This run uses the IHP SG13G2 PDK with a modified .lib file. The gates' delay, capacitance and power values were changed, so the results differ from those of the original IHP SG13G2. The other PDK files (.lef, .gds, wire RC) are unchanged.

$ cat src/rtl/dual_sram_reader.sv
// Ping-pong SRAM read controller: drains each full bank in strict 0,1,0,1 order onto a valid/ready stream; optional READ_CKSUM_EN adds a per-bank XOR checksum.
// Latency: first word valid 2 cycles after bank_full is seen in IDLE, then one word per cycle with the incoming SRAM word bypassing an empty skid.
// Backpressure: 2 credits cover reads in flight plus skid occupancy, so cen stalls on out_ready=0 with no combinational path from out_ready.
module dual_sram_reader #(
  parameter  int DATA_W = 64,
  parameter  int DEPTH  = 64,
  localparam int ADDR_W = $clog2(DEPTH)
) (
  input  logic              clk,
  input  logic              rst,
  input  logic [1:0]        bank_full,
  output logic [1:0]        bank_release,
  output logic              sram_cen,
  output logic              sram_bank,
  output logic [ADDR_W-1:0] sram_addr,
  input  logic [DATA_W-1:0] sram_rdata,
`ifdef READ_CKSUM_EN
  output logic [DATA_W-1:0] cksum,
  output logic              cksum_valid,
`endif
  output logic [DATA_W-1:0] out_data,
  output logic              out_valid,
  input  logic              out_ready,
  output logic              out_last,
  output logic              out_bank
);

  localparam logic [ADDR_W-1:0] LAST_ADDR = ADDR_W'(DEPTH - 1);

  typedef enum logic [1:0] {IDLE, READ, DRAIN, RELEASE} state_t;

  typedef struct packed {
    logic [DATA_W-1:0] dat;
    logic              last;
    logic              bank;
  } entry_t;

  state_t            state;
  logic              cur_bank;
  logic [ADDR_W-1:0] rd_addr;
  logic [1:0]        credits;

  logic              inflight_vld;
  logic              inflight_last;
  logic              inflight_bank;

  entry_t            skid [2];
  logic              rd_ptr;
  logic              wr_ptr;
  logic [1:0]        skid_cnt;

  entry_t            incoming;
  entry_t            head;
  logic              issue;
  logic              xfer;
  logic              push;
  logic              pop;
  logic              last_xfer;

  assign issue     = (state == READ) && (credits != 2'd0);
  assign sram_cen  = issue;
  assign sram_bank = cur_bank;
  assign sram_addr = rd_addr;

  // The word arriving from the SRAM goes straight out when the skid is empty,
  // which is what lets two credits sustain one word per cycle.
  always_comb begin
    incoming = {sram_rdata, inflight_last, inflight_bank};
    head     = '0;
    if (skid_cnt != 2'd0) begin
      head = skid[rd_ptr];
    end else if (inflight_vld) begin
      head = incoming;
    end
  end

  assign out_valid = (skid_cnt != 2'd0) || inflight_vld;
  assign out_data  = head.dat;
  assign out_last  = head.last;
  assign out_bank  = head.bank;

  assign xfer      = out_valid && out_ready;
  assign push      = inflight_vld && !((skid_cnt == 2'd0) && xfer);
  assign pop       = xfer && (skid_cnt != 2'd0);
  assign last_xfer = xfer && out_last && (state == DRAIN);

  always_ff @(posedge clk or negedge rst) begin
    if (!rst) begin
      state         <= IDLE;
      cur_bank      <= 1'b0;
      rd_addr       <= '0;
      credits       <= 2'd2;
      inflight_vld  <= 1'b0;
      inflight_last <= 1'b0;
      inflight_bank <= 1'b0;
      skid[0]       <= '0;
      skid[1]       <= '0;
      rd_ptr        <= 1'b0;
      wr_ptr        <= 1'b0;
      skid_cnt      <= 2'd0;
      bank_release  <= 2'b00;
    end else begin
      credits       <= credits - {1'b0, issue} + {1'b0, xfer};
      inflight_vld  <= issue;
      inflight_last <= (rd_addr == LAST_ADDR);
      inflight_bank <= cur_bank;

      if (push) begin
        skid[wr_ptr] <= incoming;
        wr_ptr       <= ~wr_ptr;
      end
      if (pop) begin
        rd_ptr <= ~rd_ptr;
      end
      skid_cnt <= skid_cnt + {1'b0, push} - {1'b0, pop};

      bank_release <= 2'b00;
      case (state)
        IDLE: begin
          if (bank_full[cur_bank]) begin
            state <= READ;
          end
        end
        READ: begin
          if (issue) begin
            if (rd_addr == LAST_ADDR) begin
              state <= DRAIN;
            end else begin
              rd_addr <= rd_addr + 1'b1;
            end
          end
        end
        DRAIN: begin
          if (last_xfer) begin
            state                  <= RELEASE;
            bank_release[cur_bank] <= 1'b1;
          end
        end
        RELEASE: begin
          cur_bank <= ~cur_bank;
          rd_addr  <= '0;
          state    <= IDLE;
        end
        default: state <= IDLE;
      endcase
    end
  end

`ifdef READ_CKSUM_EN
  logic [DATA_W-1:0] cksum_acc;

  // Final value folds in the last word, so cksum lines up with the release pulse.
  always_ff @(posedge clk or negedge rst) begin
    if (!rst) begin
      cksum_acc   <= '0;
      cksum       <= '0;
      cksum_valid <= 1'b0;
    end else begin
      cksum_valid <= 1'b0;
      if (last_xfer) begin
        cksum       <= cksum_acc ^ out_data;
        cksum_valid <= 1'b1;
        cksum_acc   <= '0;
      end else if (xfer) begin
        cksum_acc <= cksum_acc ^ out_data;
      end
    end
  end
`endif

endmodule
$ cat config.mk
export PLATFORM = ihp-sg13g2
export DESIGN_NAME = dual_sram_reader
export DESIGN_NICKNAME = d
export VERILOG_FILES = /design/src/rtl/dual_sram_reader.sv
export SDC_FILE = /design/constraint.sdc
export NUM_CORES = 1
export LEC_CHECK = 0
export BUFFER_PORTS_ARGS = -buffer_cell sg13g2_buf_2
export CAP_MARGIN = 20
export CORE_MARGIN = 20
export CORE_UTILIZATION = 56
export DETAILED_ROUTE_END_ITERATION = 6
export HOLD_SLACK_MARGIN = 0.02
export LIB_FILES = /design/modified/sg13g2_stdcell_typ_1p20V_25C.lib
export PLACE_DENSITY_LB_ADDON = 0.15
export RECOVER_POWER = 100
export SYNTH_ARGS = -nofsm -noshare
export SYNTH_HDL_FRONTEND = slang
export SYNTH_SLANG_ARGS = --single-unit
$ cat constraint.sdc
create_clock -name clk -period 1.2 [get_ports clk]
set_input_delay 0.18 -clock clk [delete_from_list [all_inputs] [get_ports clk]]
set_output_delay 0.18 -clock clk [all_outputs]
set_load 0.01 [all_outputs]
$ cat ihp-sg13g2_excerpts/config.mk
# From ihp-sg13g2/config.mk (excerpt)
# A value set with ?= is a default, which the design's own settings replace.
export DONT_USE_CELLS += \
sg13g2_lgcp_1 \
sg13g2_sighold \
sg13g2_slgcp_1 \
sg13g2_dfrbp_2
export MIN_ROUTING_LAYER    ?= Metal2
export MAX_ROUTING_LAYER    ?= Metal5
$ cat ihp-sg13g2_excerpts/tech.lef
# From ihp-sg13g2/lef/sg13g2_tech.lef (excerpt)
LAYER Metal1
  TYPE ROUTING ;
  DIRECTION HORIZONTAL ;
  PITCH 0.42 ;
  WIDTH 0.16 ;
END Metal1
LAYER Metal2
  TYPE ROUTING ;
  DIRECTION VERTICAL ;
  PITCH 0.48 ;
  WIDTH 0.20 ;
END Metal2
LAYER Metal3
  TYPE ROUTING ;
  DIRECTION HORIZONTAL ;
  PITCH 0.42 ;
  WIDTH 0.20 ;
END Metal3
LAYER Metal4
  TYPE ROUTING ;
  DIRECTION VERTICAL ;
  PITCH 0.48 ;
  WIDTH 0.20 ;
END Metal4
LAYER Metal5
  TYPE ROUTING ;
  DIRECTION HORIZONTAL ;
  PITCH 0.42 ;
  WIDTH 0.20 ;
END Metal5
# From ihp-sg13g2/lef/sg13g2_stdcell.lef (excerpt)
SITE CoreSite
  CLASS CORE ;
  SIZE 0.48 BY 3.78 ;
END CoreSite
$ cat ihp-sg13g2_excerpts/setRC.tcl
# From ihp-sg13g2/setRC.tcl (excerpt)
# kohm/um and pF/um, for estimates until the routed wires are extracted.
set_layer_rc -layer Metal2 -resistance 2.53519E-03 -capacitance 1.69121E-04
set_layer_rc -layer Metal3 -resistance 1.54329E-03 -capacitance 1.82832E-04
set_layer_rc -layer Metal4 -resistance 6.31424E-04 -capacitance 1.66454E-04
set_layer_rc -layer Metal5 -resistance 6.84051E-04 -capacitance 8.57431E-05
set_wire_rc -signal -resistance 2.07259E-03 -capacitance 1.73072E-04
set_wire_rc -clock -resistance 2.48603E-03 -capacitance 1.44812E-04
$ cat ihp-sg13g2_excerpts/modified/cells.lib
/* Modified .lib (not the original IHP SG13G2 values) */
/* An excerpt, not the whole library; the values are the modified ones that the flow read. It holds,
   for a selection of cell families, the type with the most instances after synthesis of the first
   run. Some cells of the worst setup path after synthesis of the first run are included. Delay
   tables are given for some arcs of that path, cut to the rows and columns near its slews and
   loads. Where several tables fit an arc's edges, the slowest sets its delay; tables that set no
   delay on this path are left out. The other tables are samples, cut to their first index points.
   Everything else is left out. */
/* /design/modified/sg13g2_stdcell_typ_1p20V_25C.lib (modified) */
library (sg13g2_stdcell_typ_1p20V_25C) {
  delay_model : table_lookup;
  capacitive_load_unit (1,pf);
  leakage_power_unit : "1pW";
  time_unit : "1ns";
  voltage_unit : "1V";
  nom_voltage : 1.2;
  power_lut_template (POWER_7x7ds1) {
    variable_1 : input_transition_time;
    variable_2 : total_output_net_capacitance;
  }
  lu_table_template (TIMING_DELAY_7x7ds1) {
    variable_1 : input_net_transition;
    variable_2 : total_output_net_capacitance;
  }
  power_lut_template (passive_POWER_7x1ds1) {
    variable_1 : input_transition_time;
  }
  cell (sg13g2_a21oi_1) {
    area : 9.072;
    cell_leakage_power : 174.005;
    pin (Y) {
      direction : "output";
      function : "!((A1*A2)+B1)";
    }
    pin (A1) {
      direction : "input";
      capacitance : 0.002381;
      rise_capacitance : 0.00235888;
      fall_capacitance : 0.00240312;
    }
    pin (A2) {
      direction : "input";
      capacitance : 0.0024091;
      rise_capacitance : 0.0024457;
      fall_capacitance : 0.0023725;
    }
    pin (B1) {
      direction : "input";
      capacitance : 0.00227385;
      rise_capacitance : 0.00232955;
      fall_capacitance : 0.00221815;
    }
  }
  cell (sg13g2_a21oi_2) {
    area : 14.5152;
    pin (Y) {
      direction : "output";
      function : "!((A1*A2)+B1)";
      timing () {
        related_pin : "A2";
        timing_sense : negative_unate;
        timing_type : combinational;
        cell_rise (TIMING_DELAY_7x7ds1) {
          index_1 ("0.0186, 0.0966, 0.174");
          index_2 ("0.001, 0.0468");
          values ( \
            "0.0596646, 0.217296", \
            "0.0919019, 0.256062", \
            "0.110606, 0.288628" \
          );
        }
      }
    }
    pin (A1) {
      direction : "input";
      capacitance : 0.0045923;
      rise_capacitance : 0.00454891;
      fall_capacitance : 0.00463569;
    }
    pin (A2) {
      direction : "input";
      capacitance : 0.00480342;
      rise_capacitance : 0.00487537;
      fall_capacitance : 0.00473147;
    }
    pin (B1) {
      direction : "input";
      capacitance : 0.00445569;
      rise_capacitance : 0.0045675;
      fall_capacitance : 0.00434386;
    }
  }
  cell (sg13g2_and2_1) {
    area : 9.072;
    cell_leakage_power : 129.353;
    pin (X) {
      direction : "output";
      function : "(A*B)";
      timing () {
        related_pin : "A";
        timing_sense : positive_unate;
        timing_type : combinational;
        cell_rise (TIMING_DELAY_7x7ds1) {
          index_1 ("0.0186, 0.0966");
          index_2 ("0.001, 0.0234, 0.039");
          values ( \
            "0.0749162, 0.152643, 0.202027", \
            "0.111291, 0.190117, 0.239415" \
          );
        }
      }
    }
    pin (A) {
      direction : "input";
      capacitance : 0.0020849;
      rise_capacitance : 0.00208638;
      fall_capacitance : 0.00208341;
    }
    pin (B) {
      direction : "input";
      capacitance : 0.00207962;
      rise_capacitance : 0.00212339;
      fall_capacitance : 0.00203585;
    }
  }
  cell (sg13g2_buf_1) {
    area : 7.2576;
    cell_leakage_power : 179.817;
    pin (X) {
      direction : "output";
      function : "A";
    }
    pin (A) {
      direction : "input";
      capacitance : 0.00178808;
      rise_capacitance : 0.00181126;
      fall_capacitance : 0.0017649;
    }
  }
  cell (sg13g2_buf_16) {
    area : 45.36;
    pin (X) {
      direction : "output";
      function : "A";
      timing () {
        related_pin : "A";
        timing_sense : positive_unate;
        timing_type : combinational;
        cell_rise (TIMING_DELAY_7x7ds1) {
          index_1 ("0.0186, 0.0966");
          index_2 ("0.001, 0.3744");
          values ( \
            "0.0531711, 0.123445", \
            "0.0889295, 0.160337" \
          );
        }
      }
    }
    pin (A) {
      direction : "input";
      capacitance : 0.0134694;
      rise_capacitance : 0.0136953;
      fall_capacitance : 0.0132436;
    }
  }
  cell (sg13g2_buf_4) {
    area : 14.5152;
    pin (X) {
      direction : "output";
      function : "A";
      timing () {
        related_pin : "A";
        timing_sense : positive_unate;
        timing_type : combinational;
        cell_fall (TIMING_DELAY_7x7ds1) {
          index_1 ("0.0186, 0.0966, 0.174");
          index_2 ("0.001, 0.0936");
          values ( \
            "0.0593224, 0.120314", \
            "0.0948528, 0.156802", \
            "0.118299, 0.18223" \
          );
        }
      }
    }
    pin (A) {
      direction : "input";
      capacitance : 0.0029247;
      rise_capacitance : 0.00304877;
      fall_capacitance : 0.00280064;
    }
  }
  cell (sg13g2_buf_8) {
    area : 23.5872;
    pin (X) {
      direction : "output";
      function : "A";
      timing () {
        related_pin : "A";
        timing_sense : positive_unate;
        timing_type : combinational;
        cell_rise (TIMING_DELAY_7x7ds1) {
          index_1 ("0.0186, 0.0966");
          index_2 ("0.001, 0.1872, 0.312");
          values ( \
            "0.0530769, 0.122275, 0.163949", \
            "0.0889946, 0.15931, 0.200842" \
          );
        }
      }
    }
    pin (A) {
      direction : "input";
      capacitance : 0.00676697;
      rise_capacitance : 0.00687999;
      fall_capacitance : 0.00665395;
    }
  }
  cell (sg13g2_dfrbpq_1) {
    area : 48.9888;
    cell_leakage_power : 500.306;
    pin (Q) {
      direction : "output";
      function : "IQ";
      timing () {
        related_pin : "CLK";
        timing_sense : non_unate;
        timing_type : rising_edge;
        cell_rise (TIMING_DELAY_7x7ds1) {
          index_1 ("0.0186, 0.0966");
          index_2 ("0.001, 0.0234");
          values ( \
            "0.132865, 0.188323", \
            "0.164801, 0.220747" \
          );
        }
      }
    }
    pin (CLK) {
      direction : "input";
      capacitance : 0.00285277;
      rise_capacitance : 0.00305843;
      fall_capacitance : 0.00261283;
      internal_power () {
        rise_power (passive_POWER_7x1ds1) {
          index_1 ("0.0186, 0.0966, 0.174");
          values ( \
            "0.00729089, 0.00703593, 0.00705335" \
          );
        }
      }
    }
    pin (D) {
      direction : "input";
      capacitance : 0.00146221;
      rise_capacitance : 0.00145182;
      fall_capacitance : 0.00147261;
    }
    pin (RESET_B) {
      direction : "input";
      capacitance : 0.00523926;
      rise_capacitance : 0.00524949;
      fall_capacitance : 0.00523073;
    }
    ff (IQ,IQN) {
      clear : "RESET_B'";
      clocked_on : "CLK";
      next_state : "D";
    }
  }
  cell (sg13g2_inv_1) {
    area : 5.4432;
    cell_leakage_power : 48.5125;
    pin (Y) {
      direction : "output";
      function : "!(A)";
      timing () {
        related_pin : "A";
        timing_sense : negative_unate;
        timing_type : combinational;
        cell_rise (TIMING_DELAY_7x7ds1) {
          index_1 ("0.0186, 0.0966, 0.174");
          index_2 ("0.001, 0.0234, 0.039");
          values ( \
            "0.0183026, 0.0755582, 0.114042", \
            "0.0354517, 0.113367, 0.153384", \
            "0.0440188, 0.143317, 0.188001" \
          );
        }
      }
    }
    pin (A) {
      direction : "input";
      capacitance : 0.00335492;
      rise_capacitance : 0.00341546;
      fall_capacitance : 0.00329438;
    }
  }
  cell (sg13g2_mux2_1) {
    area : 18.144;
    cell_leakage_power : 295.607;
    pin (X) {
      direction : "output";
      function : "(!S*A0)+(S*A1)";
      timing () {
        related_pin : "S";
        timing_sense : negative_unate;
        timing_type : combinational;
        when : "(A0 * !A1)";
        cell_fall (TIMING_DELAY_7x7ds1) {
          index_1 ("0.0186, 0.0966, 0.174");
          index_2 ("0.001, 0.0234");
          values ( \
            "0.108113, 0.159654", \
            "0.134154, 0.185638", \
            "0.150747, 0.202139" \
          );
        }
      }
      internal_power () {
        related_pin : "S";
        rise_power (POWER_7x7ds1) {
          index_1 ("0.0186, 0.0966, 0.174");
          index_2 ("0.001, 0.0234, 0.039");
          values ( \
            "0.00535529, 0.00557985, 0.00559607", \
            "0.0053014, 0.00551457, 0.00554903", \
            "0.005283, 0.00545439, 0.00549073" \
          );
        }
      }
    }
    pin (A0) {
      direction : "input";
      capacitance : 0.00258591;
      rise_capacitance : 0.0026254;
      fall_capacitance : 0.00254641;
    }
    pin (A1) {
      direction : "input";
      capacitance : 0.00268269;
      rise_capacitance : 0.00272202;
      fall_capacitance : 0.00264336;
    }
    pin (S) {
      direction : "input";
      capacitance : 0.00469679;
      rise_capacitance : 0.00473983;
      fall_capacitance : 0.00465375;
    }
  }
  cell (sg13g2_nand3_1) {
    area : 9.072;
    cell_leakage_power : 147.342;
    pin (Y) {
      direction : "output";
      function : "!(A*B*C)";
      timing () {
        related_pin : "A";
        timing_sense : negative_unate;
        timing_type : combinational;
        cell_rise (TIMING_DELAY_7x7ds1) {
          index_1 ("0.0186, 0.0966");
          index_2 ("0.001, 0.0234, 0.039");
          values ( \
            "0.0271557, 0.0947504, 0.140584", \
            "0.0522519, 0.14031, 0.187617" \
          );
        }
      }
    }
    pin (A) {
      direction : "input";
      capacitance : 0.00233261;
      rise_capacitance : 0.00236175;
      fall_capacitance : 0.00230348;
    }
    pin (B) {
      direction : "input";
      capacitance : 0.00243769;
      rise_capacitance : 0.00252308;
      fall_capacitance : 0.0023523;
    }
    pin (C) {
      direction : "input";
      capacitance : 0.00241313;
      rise_capacitance : 0.0025112;
      fall_capacitance : 0.00231505;
    }
  }
  cell (sg13g2_nor2_2) {
    area : 10.8864;
    pin (Y) {
      direction : "output";
      function : "!(A+B)";
      timing () {
        related_pin : "A";
        timing_sense : negative_unate;
        timing_type : combinational;
        cell_fall (TIMING_DELAY_7x7ds1) {
          index_1 ("0.0186, 0.0966");
          index_2 ("0.001, 0.0234");
          values ( \
            "0.0302653, 0.0650456", \
            "0.0625791, 0.117716" \
          );
        }
      }
    }
    pin (A) {
      direction : "input";
      capacitance : 0.00458462;
      rise_capacitance : 0.0045485;
      fall_capacitance : 0.00462074;
    }
    pin (B) {
      direction : "input";
      capacitance : 0.00442741;
      rise_capacitance : 0.00454338;
      fall_capacitance : 0.00431143;
    }
  }
  cell (sg13g2_nor2b_1) {
    area : 9.072;
    cell_leakage_power : 165.428;
    pin (Y) {
      direction : "output";
      function : "!(A+!B_N)";
    }
    pin (A) {
      direction : "input";
      capacitance : 0.00230955;
      rise_capacitance : 0.00236793;
      fall_capacitance : 0.00225117;
    }
    pin (B_N) {
      direction : "input";
      capacitance : 0.00179008;
      rise_capacitance : 0.00181394;
      fall_capacitance : 0.00176623;
    }
  }
  cell (sg13g2_o21ai_1) {
    area : 9.072;
    cell_leakage_power : 170.964;
    pin (Y) {
      direction : "output";
      function : "!((A1+A2)*B1)";
      timing () {
        related_pin : "A1";
        timing_sense : negative_unate;
        timing_type : combinational;
        cell_rise (TIMING_DELAY_7x7ds1) {
          index_1 ("0.0186, 0.0966");
          index_2 ("0.001, 0.0234");
          values ( \
            "0.0501311, 0.16772", \
            "0.0715112, 0.192024" \
          );
        }
      }
      internal_power () {
        related_pin : "B1";
        rise_power (POWER_7x7ds1) {
          index_1 ("0.0186, 0.0966");
          index_2 ("0.001, 0.0234, 0.039");
          values ( \
            "0.00108747, 0.00141724, 0.00141235", \
            "0.000988987, 0.00126568, 0.00129071" \
          );
        }
      }
    }
    pin (A1) {
      direction : "input";
      capacitance : 0.00323669;
      rise_capacitance : 0.00332561;
      fall_capacitance : 0.00314776;
    }
    pin (A2) {
      direction : "input";
      capacitance : 0.00320698;
      rise_capacitance : 0.00338644;
      fall_capacitance : 0.00302751;
    }
    pin (B1) {
      direction : "input";
      capacitance : 0.00308124;
      rise_capacitance : 0.00316764;
      fall_capacitance : 0.00299485;
    }
  }
  cell (sg13g2_or3_1) {
    area : 12.7008;
    cell_leakage_power : 98.7576;
    pin (X) {
      direction : "output";
      function : "(A+B+C)";
      timing () {
        related_pin : "A";
        timing_sense : positive_unate;
        timing_type : combinational;
        cell_rise (TIMING_DELAY_7x7ds1) {
          index_1 ("0.0186, 0.0966");
          index_2 ("0.001, 0.0234, 0.039");
          values ( \
            "0.0613286, 0.125587, 0.167112", \
            "0.10017, 0.164803, 0.20629" \
          );
        }
      }
    }
    pin (A) {
      direction : "input";
      capacitance : 0.00277583;
      rise_capacitance : 0.00278715;
      fall_capacitance : 0.00276452;
    }
    pin (B) {
      direction : "input";
      capacitance : 0.00270456;
      rise_capacitance : 0.00274389;
      fall_capacitance : 0.00266524;
    }
    pin (C) {
      direction : "input";
      capacitance : 0.0025713;
      rise_capacitance : 0.00267435;
      fall_capacitance : 0.00246825;
    }
  }
  cell (sg13g2_xnor2_1) {
    area : 14.5152;
    cell_leakage_power : 253.197;
    pin (Y) {
      direction : "output";
      function : "!(A^B)";
      timing () {
        related_pin : "A";
        timing_sense : non_unate;
        timing_type : combinational;
        cell_rise (TIMING_DELAY_7x7ds1) {
          index_1 ("0.0186, 0.0966, 0.174");
          index_2 ("0.001, 0.0234");
          values ( \
            "0.0522203, 0.178958", \
            "0.0786603, 0.20984", \
            "0.0950853, 0.236512" \
          );
        }
      }
    }
    pin (A) {
      direction : "input";
      capacitance : 0.00612775;
      rise_capacitance : 0.00616393;
      fall_capacitance : 0.00609157;
    }
    pin (B) {
      direction : "input";
      capacitance : 0.00554626;
      rise_capacitance : 0.00556947;
      fall_capacitance : 0.00552304;
    }
  }
}
The following results are with the modified .lib, not the original.
# == The excerpt's cells in the synthesized netlist of the first run ==
# synth_cell_usage
lib_cell,n,area_um2
dfrbpq_1,152,7446.3
mux2_1,134,2431.3
o21ai_1,73,662.3
a21oi_1,69,626.0
nor2b_1,68,616.9
nand3_1,67,607.8
buf_1,41,297.6
buf_8,10,235.9
inv_1,6,32.7
buf_16,5,226.8
and2_1,5,45.4
xnor2_1,3,43.5
a21oi_2,1,14.5
buf_4,1,14.5
or3_1,1,12.7
nor2_2,1,10.9
other types (12),43,402.8
total,680,13727.8

# == Cell delays on the worst setup path before layout of the first run ==
# Ideal clock, no wire load.
# synth_launch
path_kind,register to register
launch_clock_arrival_ns,0.0000
# synth_arcs
lib_cell,arc,edges,input_transition_ns,load_cap_pF,cell_delay_ns
dfrbpq_1,CLK->Q,rise->rise,0.0000,0.0069,0.1398
buf_8,A->X,rise->rise,0.0338,0.0174,0.0662
nor2_2,A->Y,rise->fall,0.0218,0.0028,0.0345
buf_4,A->X,fall->fall,0.0210,0.0138,0.0689
a21oi_2,A2->Y,fall->rise,0.0245,0.0104,0.0944
nor2b_2,B_N->Y,rise->rise,0.0834,0.0069,0.1633
buf_8,A->X,rise->rise,0.0643,0.0275,0.0840
buf_16,A->X,rise->rise,0.0277,0.0832,0.0728
buf_16,A->X,rise->rise,0.0331,0.0474,0.0686
mux2_1,S->X,rise->fall,0.0250,0.0015,0.1114
# synth_path_end
arrival_time_ns,0.9038
t_required_ns,1.0987
slack_ns,0.1949

The following results are with the modified .lib, not the original.
==> impl_metrics.csv, run 1 <==
group,metric,value,unit
floorplanning,total_die_area,38640,sq um
drt,route.detailed.vias_per_inst,6.219,
yosys,post_synth_num_cell_types,28,
drt,drt-pass1-iter-count,4,
yosys,yosys.area.top_type_share,0.5424,
yosys,yosysTopAreaCell,"dfrbpq_1",
clocking,clock-root-buffer,"buf_8",
place,place.detailed.instances,890,
floorplanning,core_area,23590,sq um
grt,wire_length_of_the_first_global_routing_pass,44280,um
grt,track_usage,0.09763,
power_and_ir_drop,swShare,0.3256,
drt,drt_iter0_markers,317,
power_and_ir_drop,switchingPower,0.006531,W
yosys,yosysSeqAreaShare,0.5424,
cells_and_area,stdcell_count,995,
cells_and_area,fill_cells,874,
min_path,worstHoldStart,"sram_rdata[45]",
yosys,syn_inst,680,
drt,vias,6188,
min_path,worst_hold_path.num_cells,2,
power_and_ir_drop,ir_worst_vdd,12.50,mV
yosys,yosys.cell_count.top_type,"dfrbpq_1",
place,port_buffers,145,
place,routabilityCongestion,0.5520,
drt,dr_wl_metal3,12350,um
grt,grt_max_degree,17,
drt,antenna_viol_nets_final,0,
clocking,clk_latency,0.31,ns
clocking,cts.htree.levels,5,
drt,post_drt_wl_per_cell,29.05,um
timing,final_slew_violations,0,
clocking,cts_tree,"built",
drt,route.layer.metal2.wl,15980,um
cells_and_area,post_route_cells_drive_above_1_share,0.2814,
timing,final_hold_viol_count,0,
floorplanning,num_tap_cells,0,
yosys,synth.net_count,749,
timing,finalSetupTns,-2.437,ns
power_and_ir_drop,power.sequential.fraction,0.380,
cells_and_area,final_area,18390,sq um
cells_and_area,design.final.nets,1058,
worst_setup_path,cp_data_arrival_time,1.08,ns
worst_setup_path,criticalPathCategory,"reg2out",
grt,first_global_vias,6481,
clocking,clkTransAtPathRegs,0.02,ns
flow_run,timing.max_cap.violations,0,
timing,max_slew.worst_pin.slew,0.2348,ns
power_and_ir_drop,p_int,0.01352,W
timing,finalSetupViolCount,110,
timing,fanout_violations,1,
worst_setup_path,critical_path.reg2reg.startpoint,"skid_cnt[0]",
place,cell_area_after_placement,15180,sq um
yosys,ys_warnings,1,
worst_setup_path,largest_driver_fanout_on_the_critical_path,7,
clocking,cts_num_sinks,152,
worst_setup_path,worst-r2r-cell-count,7,
timing,timing.fmax,791.9,MHz
power_and_ir_drop,power_per_cell_area,1091,nW/um^2
clocking,cts_made_buffers,49,
yosys,yosys-top-cells-area,"dfrbpq_1 (54%), mux2_1 (18%), o21ai_1 (4.8%), a21oi_1 (4.6%), nor2b_1 (4.5%)",
worst_setup_path,crit_path_end_kind,"output port",
worst_setup_path,reg2reg_to,"skid[101]",
clocking,cts-root-to-sink-buffers,3,
timing,grt_setup_unrepaired,"yes",
floorplanning,num_rows,40,
status,violations,"max-fanout violations, negative setup slack",
min_path,hold_path_end,"skid[47]",
yosys,syn_area,13730,sq um
grt,antenna_found_initial,0,
yosys,synth.cells.most_frequent,"dfrbpq_1 (152), mux2_1 (134), o21ai_1 (73)",
worst_setup_path,start_kind,"flip-flop",
cells_and_area,area.growth.synth_to_final,33.93,%
yosys,ff_latch_count_synth,152,
floorplanning,floorplan.io_pins,146,
worst_setup_path,reg2reg_setup_slack,-0.04,ns
power_and_ir_drop,power.clock.fraction,0.223,
timing,post-route-min-period,1.263,ns
timing,final.period_utilization,1.052,
min_path,worst_hold_path_class,"in2reg",
drt,highest-signal-layer,"Metal4",
yosys,syn_avg_cell_area,20.19,sq um
worst_setup_path,worst_ep_required_time,1.02,ns
cells_and_area,final_util,0.7795,
floorplanning,die_y,196.6,um
status,outcome,"finished with violations",
floorplanning,die_width,196.6,um
timing,timing.slew.headroom,0.9063,
drt,metal4_length,574,um
yosys,synth_top_flop_cell,"dfrbpq_1",
floorplanning,initial_core_util,0.5820,
power_and_ir_drop,combPwrFrac,0.397,
timing,timing.clock.skew,0.004774,ns
drt,postRouteWirelength,28910,um
drt,drc_errors,0,
place,hpwl,20670,um
power_and_ir_drop,total_leakage_power,685.6,nW
timing,layout_setup_ws,-0.06272,ns
cells_and_area,num_antenna_cells,0,
grt,global_route.overflow_total,0,
==> metrics by stage <==
stage	hold slack (ns)	total power, W	setup slack, ns
5_1_grt	0.02004	0.02132	-0.1457
2_1_floorplan	0.2097	0.01171	0.1949
4_1_cts	0.02007	0.01969	-0.05162
6_report	0.04391	0.02006	-0.06272
3_3_place_gp	0.2147	0.01374	0.08655
3_5_place_dp	0.2213	0.01406	0.02212
==> flip-flops by register name (all words and copies together), names as in the netlist <==
signal and cells:
rd_ptr 1, sram_addr 6, sram_bank 1, credits 2
bank_release 2, state 2, inflight_bank 1, wr_ptr 1
skid 132, inflight_vld 1, inflight_last 1, skid_cnt 2
==> worst max path at each step <==
| stage | start | to | slack (ns) | cells after the start |
|---|---|---|---|---|
| 6_report | skid_cnt[0] | out_data[17] | -0.06 | 7 |
| 5_1_grt | skid_cnt[0] | out_data[29] | -0.15 | 7 |
| 4_1_cts | skid_cnt[1] | out_data[57] | -0.05 | 6 |
| 3_5_place_dp | inflight_vld | out_data[36] | 0.02 | 6 |
| 3_3_place_gp | inflight_vld | out_data[34] | 0.09 | 6 |
| 2_1_floorplan | skid_cnt[0] | skid[104] | 0.19 | 9 |
==> logic make-up (layout without fill, tap and decap cells) <==
group | after synthesis | in the layout | synth area share
xor gates and xnor gates | 4 | 4 | 0.004229
muxes | 134 | 134 | 0.1771
AOI/OAI and AO/OA | 146 | 146 | 0.09807
DFF | 152 | 152 | 0.5424
and+or+nand+nor | 177 | 177 | 0.1167
buffers and inverters | 67 | 382 | 0.06146
==> area by class of cell <==
class	instances	area [sq um]	area share
clock buffers	57	1620	0.08813
inverters	6	32.66	0.001776
multi-input cells	461	5519	0.3002
flip-flops and latches	152	7450	0.4052
repair buffers	319	3763	0.2047
==> placed cells by master, fill, tap and decap left out, types with 4 or more instances in the layout <==
cell type / synthesis / layout
a21oi_1: 69 / 58
a21oi_2: 1 / 12
and2_1: 5 / 5
buf_1: 41 / 86
buf_16: 5 / 27
buf_2: 4 / 161
buf_4: 1 / 11
buf_8: 10 / 59
dfrbpq_1: 152 / 150
dlygate4sd3_1: 0 / 32
inv_1: 6 / 6
mux2_1: 134 / 134
nand2_1: 10 / 10
nand2b_1: 4 / 4
nand3_1: 67 / 67
nor2_1: 8 / 8
nor2b_1: 68 / 62
nor2b_2: 1 / 7
nor3_1: 4 / 4
o21ai_1: 73 / 73
==> metal layers <==
| metal | up-vias | global-route usage |
|---|---|---|
| Metal3 | 102 | 0.1503 |
| Metal1 | 3150 | - |
| Metal4 | 0 | 0.0006863 |
| Metal5 | - | 0 |
| Metal2 | 2936 | 0.2509 |
==> power groups by stage <==
stage | Sequential [W] | Combinational, W | Clock (W)
after floorplan | 0.00728 | 0.00443 | 0
after global routing | 0.00779 | 0.00879 | 0.00474
after global placement | 0.00748 | 0.00626 | 0
final | 0.00762 | 0.00797 | 0.00447
after CTS | 0.00758 | 0.00759 | 0.00452
after detailed placement | 0.00759 | 0.00648 | 0
==> repair_timing <==
| action | CTS | global route |
|---|---|---|
| resized for setup | 109 | 33 |
| gates cloned | 0 | 0 |
| setup endpoints to repair | 67 | 99 |
| hold endpoints to repair | 12 | 37 |
| hold buffers | 10 | 22 |
| setup buffers | 14 | 2 |
| pin swaps | 23 | 11 |
==> worst max-delay path, cell delays in order (launching register included) <==
cell and delay, ns:
dfrbpq_1 0.15, nor2_2 0.10, buf_8 0.12, buf_8 0.08, buf_16 0.06, nand3_1 0.10
o21ai_1 0.06, buf_2 0.10
(Power assumes the default switching activity.)
==> run 2: changes to the inputs <==
--- a/config.mk
+++ b/config.mk
@@ -6,7 +6,7 @@
 export NUM_CORES = 1
 export LEC_CHECK = 0
 export BUFFER_PORTS_ARGS = -buffer_cell sg13g2_buf_2
-export CAP_MARGIN = 20
+export CORE_ASPECT_RATIO = 0.9
 export CORE_MARGIN = 20
 export CORE_UTILIZATION = 56
 export DETAILED_ROUTE_END_ITERATION = 6
The following results are with the modified .lib, not the original.
==> run 2 against run 1 <==
Net effect:
- largest power group unchanged
- setup slack worse by 0.052 ns
- sequential share of layout area is 0.38 points higher
- register-to-register slack better by 0.07 ns
- fmax is 3.9% lower
- highest routed layer unchanged
- sequential cell count stayed put
- the run still ends with max-fanout violations, negative setup slack unresolved
==> impl_metrics.csv, run 2 (synthesis gave the netlist of run 1 again) <==
group,metric,value,unit
cells_and_area,largest_reg_flops,132,
floorplanning,total_die_area,38660,sq um
drt,post_drt_wl_per_cell,30.10,um
cells_and_area,fill_cells,894,
timing,finalSetupViolCount,61,
cells_and_area,post_route_cells_drive_above_1_share,0.2988,
timing,timing.fmax,760.8,MHz
floorplanning,num_rows,38,
timing,final_slew_violations,0,
timing,max_slew.worst_pin.slew,0.2428,ns
floorplanning,num_tap_cells,0,
worst_setup_path,cp_data_arrival_time,1.13,ns
worst_setup_path,start_kind,"flip-flop",
place,routabilityCongestion,0.5450,
drt,drt_iter0_markers,357,
clocking,cts_tree,"built",
clocking,clk_latency,0.32,ns
clocking,cts.htree.levels,5,
clocking,clock-root-buffer,"buf_8",
min_path,worstHoldStart,"sram_rdata[51]",
place,port_buffers,145,
drt,postRouteWirelength,29620,um
worst_setup_path,crit_path_end_kind,"output port",
timing,final_hold_viol_count,0,
cells_and_area,design.final.nets,1047,
timing,whs,0.04093,ns
grt,grt_max_degree,17,
min_path,worst_hold_path_class,"in2reg",
cells_and_area,largest_register,"skid",
timing,timing.slew.headroom,0.9032,
place,hpwl,21130,um
drt,drt-pass1-iter-count,4,
drt,vias,6215,
cells_and_area,layout.cells.most_common_list,"buf_2 (176), dfrbpq_1 (149), mux2_1 (134)",
cells_and_area,area.growth.synth_to_final,32.73,%
timing,fanout_violations,1,
worst_setup_path,criticalPathCategory,"reg2out",
clocking,cts-root-to-sink-buffers,3,
worst_setup_path,reg2reg_setup_slack,0.03,ns
timing,post-route-min-period,1.314,ns
floorplanning,die_y,188.5,um
worst_setup_path,worst-r2r-cell-count,8,
clocking,cts_num_sinks,152,
cells_and_area,most_common_cell_after_layout_fill_and_taps_aside,"buf_2",
min_path,worst_hold_path.num_cells,2,
power_and_ir_drop,power_per_cell_area,1119,nW/um^2
clocking,cts_made_buffers,49,
status,violations,"max-fanout violations, negative setup slack",
timing,final.period_utilization,1.095,
grt,antenna_found_initial,0,
floorplanning,die_width,205.0,um
worst_setup_path,reg2reg_to,"skid[72]",
flow_run,timing.max_cap.violations,0,
floorplanning,floorplan.io_pins,146,
power_and_ir_drop,ir_worst_vdd,13.12,mV
timing,grt_setup_unrepaired,"yes",
grt,track_usage,0.09726,
worst_setup_path,worst_ep_required_time,1.02,ns
floorplanning,initial_core_util,0.5805,
worst_setup_path,largest_driver_fanout_on_the_critical_path,6,
timing,finalSetupTns,-3.570,ns
cells_and_area,num_antenna_cells,0,
power_and_ir_drop,total_leakage_power,701.7,nW
drt,route.detailed.vias_per_inst,6.316,
drt,antenna_viol_nets_final,0,
drt,drc_errors,0,
grt,wire_length_of_the_first_global_routing_pass,44320,um
min_path,hold_path_end,"skid[53]",
clocking,clkTransAtPathRegs,0.02,ns
worst_setup_path,critical_path.reg2reg.startpoint,"skid_cnt[0]",
timing,layout_setup_ws,-0.1145,ns
floorplanning,core_area,23650,sq um
grt,first_global_vias,6457,
status,outcome,"finished with violations",
grt,global_route.overflow_total,0,
timing,timing.clock.skew,0.005621,ns
==> run 2: cell types whose count changed in the layout (fill, tap and decap cells not counted), moves of 4 or more <==
cell	change
buf_4	+4
dlygate4sd3_1	-29
a21oi_1	+6
a21oi_2	-6
buf_8	-7
buf_16	+7
buf_2	+15
==> run 2: area by class of cell <==
type	count	area (sq um)	area share
Sequential cell	152	7452	0.4090
Inverter	6	32.66	0.001792
Timing Repair Buffer	308	3629	0.1992
Multi-Input combinational cell	461	5487	0.3011
Clock buffer	57	1620	0.08893
==> run 2: per-stage QoR <==
step	util	instance area, sq um	total power (W)	setup WS [ns]	instances
3_3_place_gp	0.6422	15190	0.01369	0.08132	892
5_1_grt	0.7704	18220	0.02159	-0.1904	984
4_1_cts	0.7439	17590	0.01953	-0.09102	963
2_1_floorplan	-	13730	0.01171	0.1949	680
6_report	0.7704	18220	0.02039	-0.1145	984
3_5_place_dp	0.6422	15190	0.01404	0.03074	892
==> run 2: where the power goes <==
group	switching, W	internal [W]	total [W]
Sequential	0.000853	0.00677	0.00762
Combinational	0.00415	0.00414	0.00829
Clock	0.00164	0.00284	0.00448
Total	0.00665	0.0137	0.0204
==> run 2: repair_timing <==
item	in CTS	in global routing
setup endpoints to repair	66	150
setup buffers	11	25
resized for setup	101	66
pin swaps	24	13
hold buffers	3	0
endpoints found under the hold margin	5	0
==> run 2: layer usage <==
metal / wire length [um] / vias to the layer above / global-route usage
Metal4: 666 / 0 / 0.0003404
Metal2: 15930 / 2971 / 0.2392
Metal1: - / 3127 / -
Metal5: 0 / - / 0
Metal3: 13020 / 117 / 0.1581
==> run 2: critical path, cell delays in order, from the launching register on <==
cell and delay (ns):
dfrbpq_1 0.15, nor2_2 0.13, buf_8 0.12, buf_1 0.11
buf_8 0.09, nand3_1 0.09, o21ai_1 0.04, buf_2 0.10
==> run 2: worst max-delay path by stage <==
stage | to | slack [ns] | start | cells past startpoint
global placement | skid[104] | 0.08 | out_ready | 6
CTS | out_data[36] | -0.09 | skid_cnt[1] | 7
floorplan | skid[104] | 0.19 | skid_cnt[0] | 9
global route | out_data[63] | -0.19 | skid_cnt[0] | 7
detailed placement | skid[92] | 0.03 | inflight_vld | 6
finish | out_data[63] | -0.11 | skid_cnt[0] | 7
==> run 3: changes to the inputs <==
--- a/config.mk
+++ b/config.mk
@@ -5,11 +5,13 @@
 export SDC_FILE = /design/constraint.sdc
 export NUM_CORES = 1
 export LEC_CHECK = 0
-export BUFFER_PORTS_ARGS = -buffer_cell sg13g2_buf_2
+export CELL_PAD_IN_SITES_DETAIL_PLACEMENT = 1
+export CELL_PAD_IN_SITES_GLOBAL_PLACEMENT = 1
 export CORE_ASPECT_RATIO = 0.9
 export CORE_MARGIN = 20
-export CORE_UTILIZATION = 56
+export CORE_UTILIZATION = 51
 export DETAILED_ROUTE_END_ITERATION = 6
+export DONT_BUFFER_PORTS = 1
 export HOLD_SLACK_MARGIN = 0.02
 export LIB_FILES = /design/modified/sg13g2_stdcell_typ_1p20V_25C.lib
 export PLACE_DENSITY_LB_ADDON = 0.15
==> constraint.sdc (replaced) <==
create_clock -name clk -period 1.49 [get_ports clk]
set_input_delay 0.2235 -clock clk [delete_from_list [all_inputs] [get_ports clk]]
set_output_delay 0.2235 -clock clk [all_outputs]
set_load 0.01 [all_outputs]
The following results are with the modified .lib, not the original.
==> run 3 against run 2 <==
Net effect:
- the flow finishes with violations (max-fanout violations)
- setup slack gained 0.22 ns
- core utilization decreased by 14 points
- combinational power is 43% lower
- sequential share of layout area is 4.7 points higher
- non-clock buffer count fell by 156
- clock power decreased by 19%
- routed wire length decreased by 1.9%
- total power shrank 29%
- sequential cell count unchanged
- sequential power down 19%
- clock-buffer cell count unchanged
- largest cell class unchanged
==> impl_metrics.csv, run 3 (synthesis gave the netlist of run 1 again) <==
group,metric,value,unit
clocking,cts_tree,"built",
drt,route.detailed.vias_per_inst,6.705,
grt,antenna_found_initial,0,
clocking,cts-root-to-sink-buffers,3,
clocking,cts.htree.levels,5,
grt,first_global_vias,6012,
cells_and_area,area.growth.synth_to_final,18.95,%
power_and_ir_drop,ir_worst_vdd,9.071,mV
worst_setup_path,largest_driver_fanout_on_the_critical_path,8,
floorplanning,num_tap_cells,0,
timing,max_slew.worst_pin.slew,0.2991,ns
cells_and_area,post_route_cells_drive_above_1_share,0.1087,
place,place.detailed.instances,703,
worst_setup_path,criticalPathCategory,"reg2out",
drt,antenna_viol_nets_final,0,
drt,drc_errors,0,
status,outcome,"finished with violations",
drt,vias,5552,
cells_and_area,largest_register,"skid",
grt,track_usage,0.09299,
timing,final.period_utilization,0.9304,
clocking,clkTransAtPathRegs,0.02,ns
grt,grt_max_degree,153,
worst_setup_path,crit_path_end_kind,"output port",
place,port_buffers,0,
drt,postRouteWirelength,29060,um
cells_and_area,fill_cells,1488,
clocking,cts_made_buffers,49,
timing,timing.fmax,721.4,MHz
worst_setup_path,cp_data_arrival_time,1.16,ns
cells_and_area,stdcell_count,828,
clocking,cts_num_sinks,152,
timing,final_hold_viol_count,0,
clocking,clk_latency,0.32,ns
timing,final_slew_violations,0,
power_and_ir_drop,power_per_cell_area,886.8,nW/um^2
grt,global_route.overflow_total,0,
timing,timing.clock.skew,0.005685,ns
drt,drt_iter0_markers,293,
cells_and_area,most_common_cell_after_layout_fill_and_taps_aside,"dfrbpq_1",
drt,drt-pass1-iter-count,4,
clocking,clock-root-buffer,"buf_8",
timing,post-route-min-period,1.386,ns
cells_and_area,largest_reg_flops,132,
floorplanning,num_rows,40,
timing,grt_setup_unrepaired,"no",
floorplanning,initial_core_util,0.5269,
grt,wire_length_of_the_first_global_routing_pass,44490,um
cells_and_area,num_antenna_cells,0,
floorplanning,floorplan.io_pins,146,
status,violations,"max-fanout violations",
place,hpwl,19950,um
floorplanning,die_width,212.9,um
place,routabilityCongestion,0.5386,
power_and_ir_drop,total_leakage_power,867.9,nW
power_and_ir_drop,design_power_total,0.01448,W
cells_and_area,layout.cells.most_common_list,"dfrbpq_1 (151), mux2_1 (134), o21ai_1 (73)",
floorplanning,total_die_area,41660,sq um
worst_setup_path,worst_ep_required_time,1.27,ns
timing,timing.slew.headroom,0.8807,
timing,finalSetupTns,0,ns
timing,finalSetupViolCount,0,
drt,post_drt_wl_per_cell,35.09,um
timing,fanout_violations,1,
flow_run,timing.max_cap.violations,0,
timing,whs,0.009391,ns
cells_and_area,design.final.nets,891,
floorplanning,core_area,26050,sq um
floorplanning,die_y,195.6,um
min_path,worst_hold_path_class,"in2async",
worst_setup_path,start_kind,"flip-flop",
-- run 3: cell types whose count changed in the layout (fill, tap and decap cells not counted), sizes merged --
cell	previous run	this run
dlygate4sd3	3	66
buf	362	143
-- run 3: routing by layer --
metal / global-route usage / share of wire / routed length [um]
Metal2: 0.2365 / 0.55 / 15880
Metal3: 0.1445 / 0.44 / 12730
Metal4: 0.0009510 / 0.015 / 445
Metal5: 0 / 0 / 0
-- run 3: metrics by stage --
stage | instance area, sq um | utilization | setup slack (ns)
floorplan | 13730 | - | 0.4814
global placement | 13530 | 0.5193 | 0.2741
detailed placement | 13530 | 0.5193 | 0.2158
CTS | 16240 | 0.6233 | 0.005337
global route | 16330 | 0.6267 | 0.008741
finish | 16330 | 0.6267 | 0.1037
-- run 3: worst max-delay path: stages, from the launching register on --
cell,delay [ns]
dfrbpq_1,0.18
nor2_2,0.11
buf_2,0.13
buf_2,0.11
buf_2,0.13
nand3_1,0.10
o21ai_1,0.09
-- run 3: cell type report --
type	count	area [sq um]	area share
clock buffer	57	1620	0.09922
inverter	6	32.66	0.002000
multi-input combinational	461	5443	0.3333
sequential	152	7448	0.4561
timing repair buffer	152	1785	0.1093
-- run 3: power breakdown --
part / switching [W] / total [W] / internal (W)
registers: 0.000696 / 0.00614 / 0.00545
logic: 0.00282 / 0.00472 / 0.00190
clock network: 0.00133 / 0.00361 / 0.00229
total: 0.00484 / 0.0145 / 0.00964
-- run 3: final timing paths --
kind	start	end	slack, ns	cells past startpoint
worst max-delay path	skid_cnt[0]	out_data[36]	0.10	6
worst min-delay path	rst	skid[53]	0.009	0
worst max register to register	skid_cnt[0]	skid[82]	0.13	8
worst min register to register	sram_bank	inflight_bank	0.25	0
max in group asynchronous	rst	skid[51]	1.12	1
min in group clk	out_ready	state[0]	0.05	2
-- run 3: repair_timing --
action,4_1_cts,5_1_grt
hold buffers,65,1
setup buffers,1,1
endpoints found under the setup margin,35,50
resized for setup,10,25
endpoints found under the hold margin,129,1
pin swaps,1,3
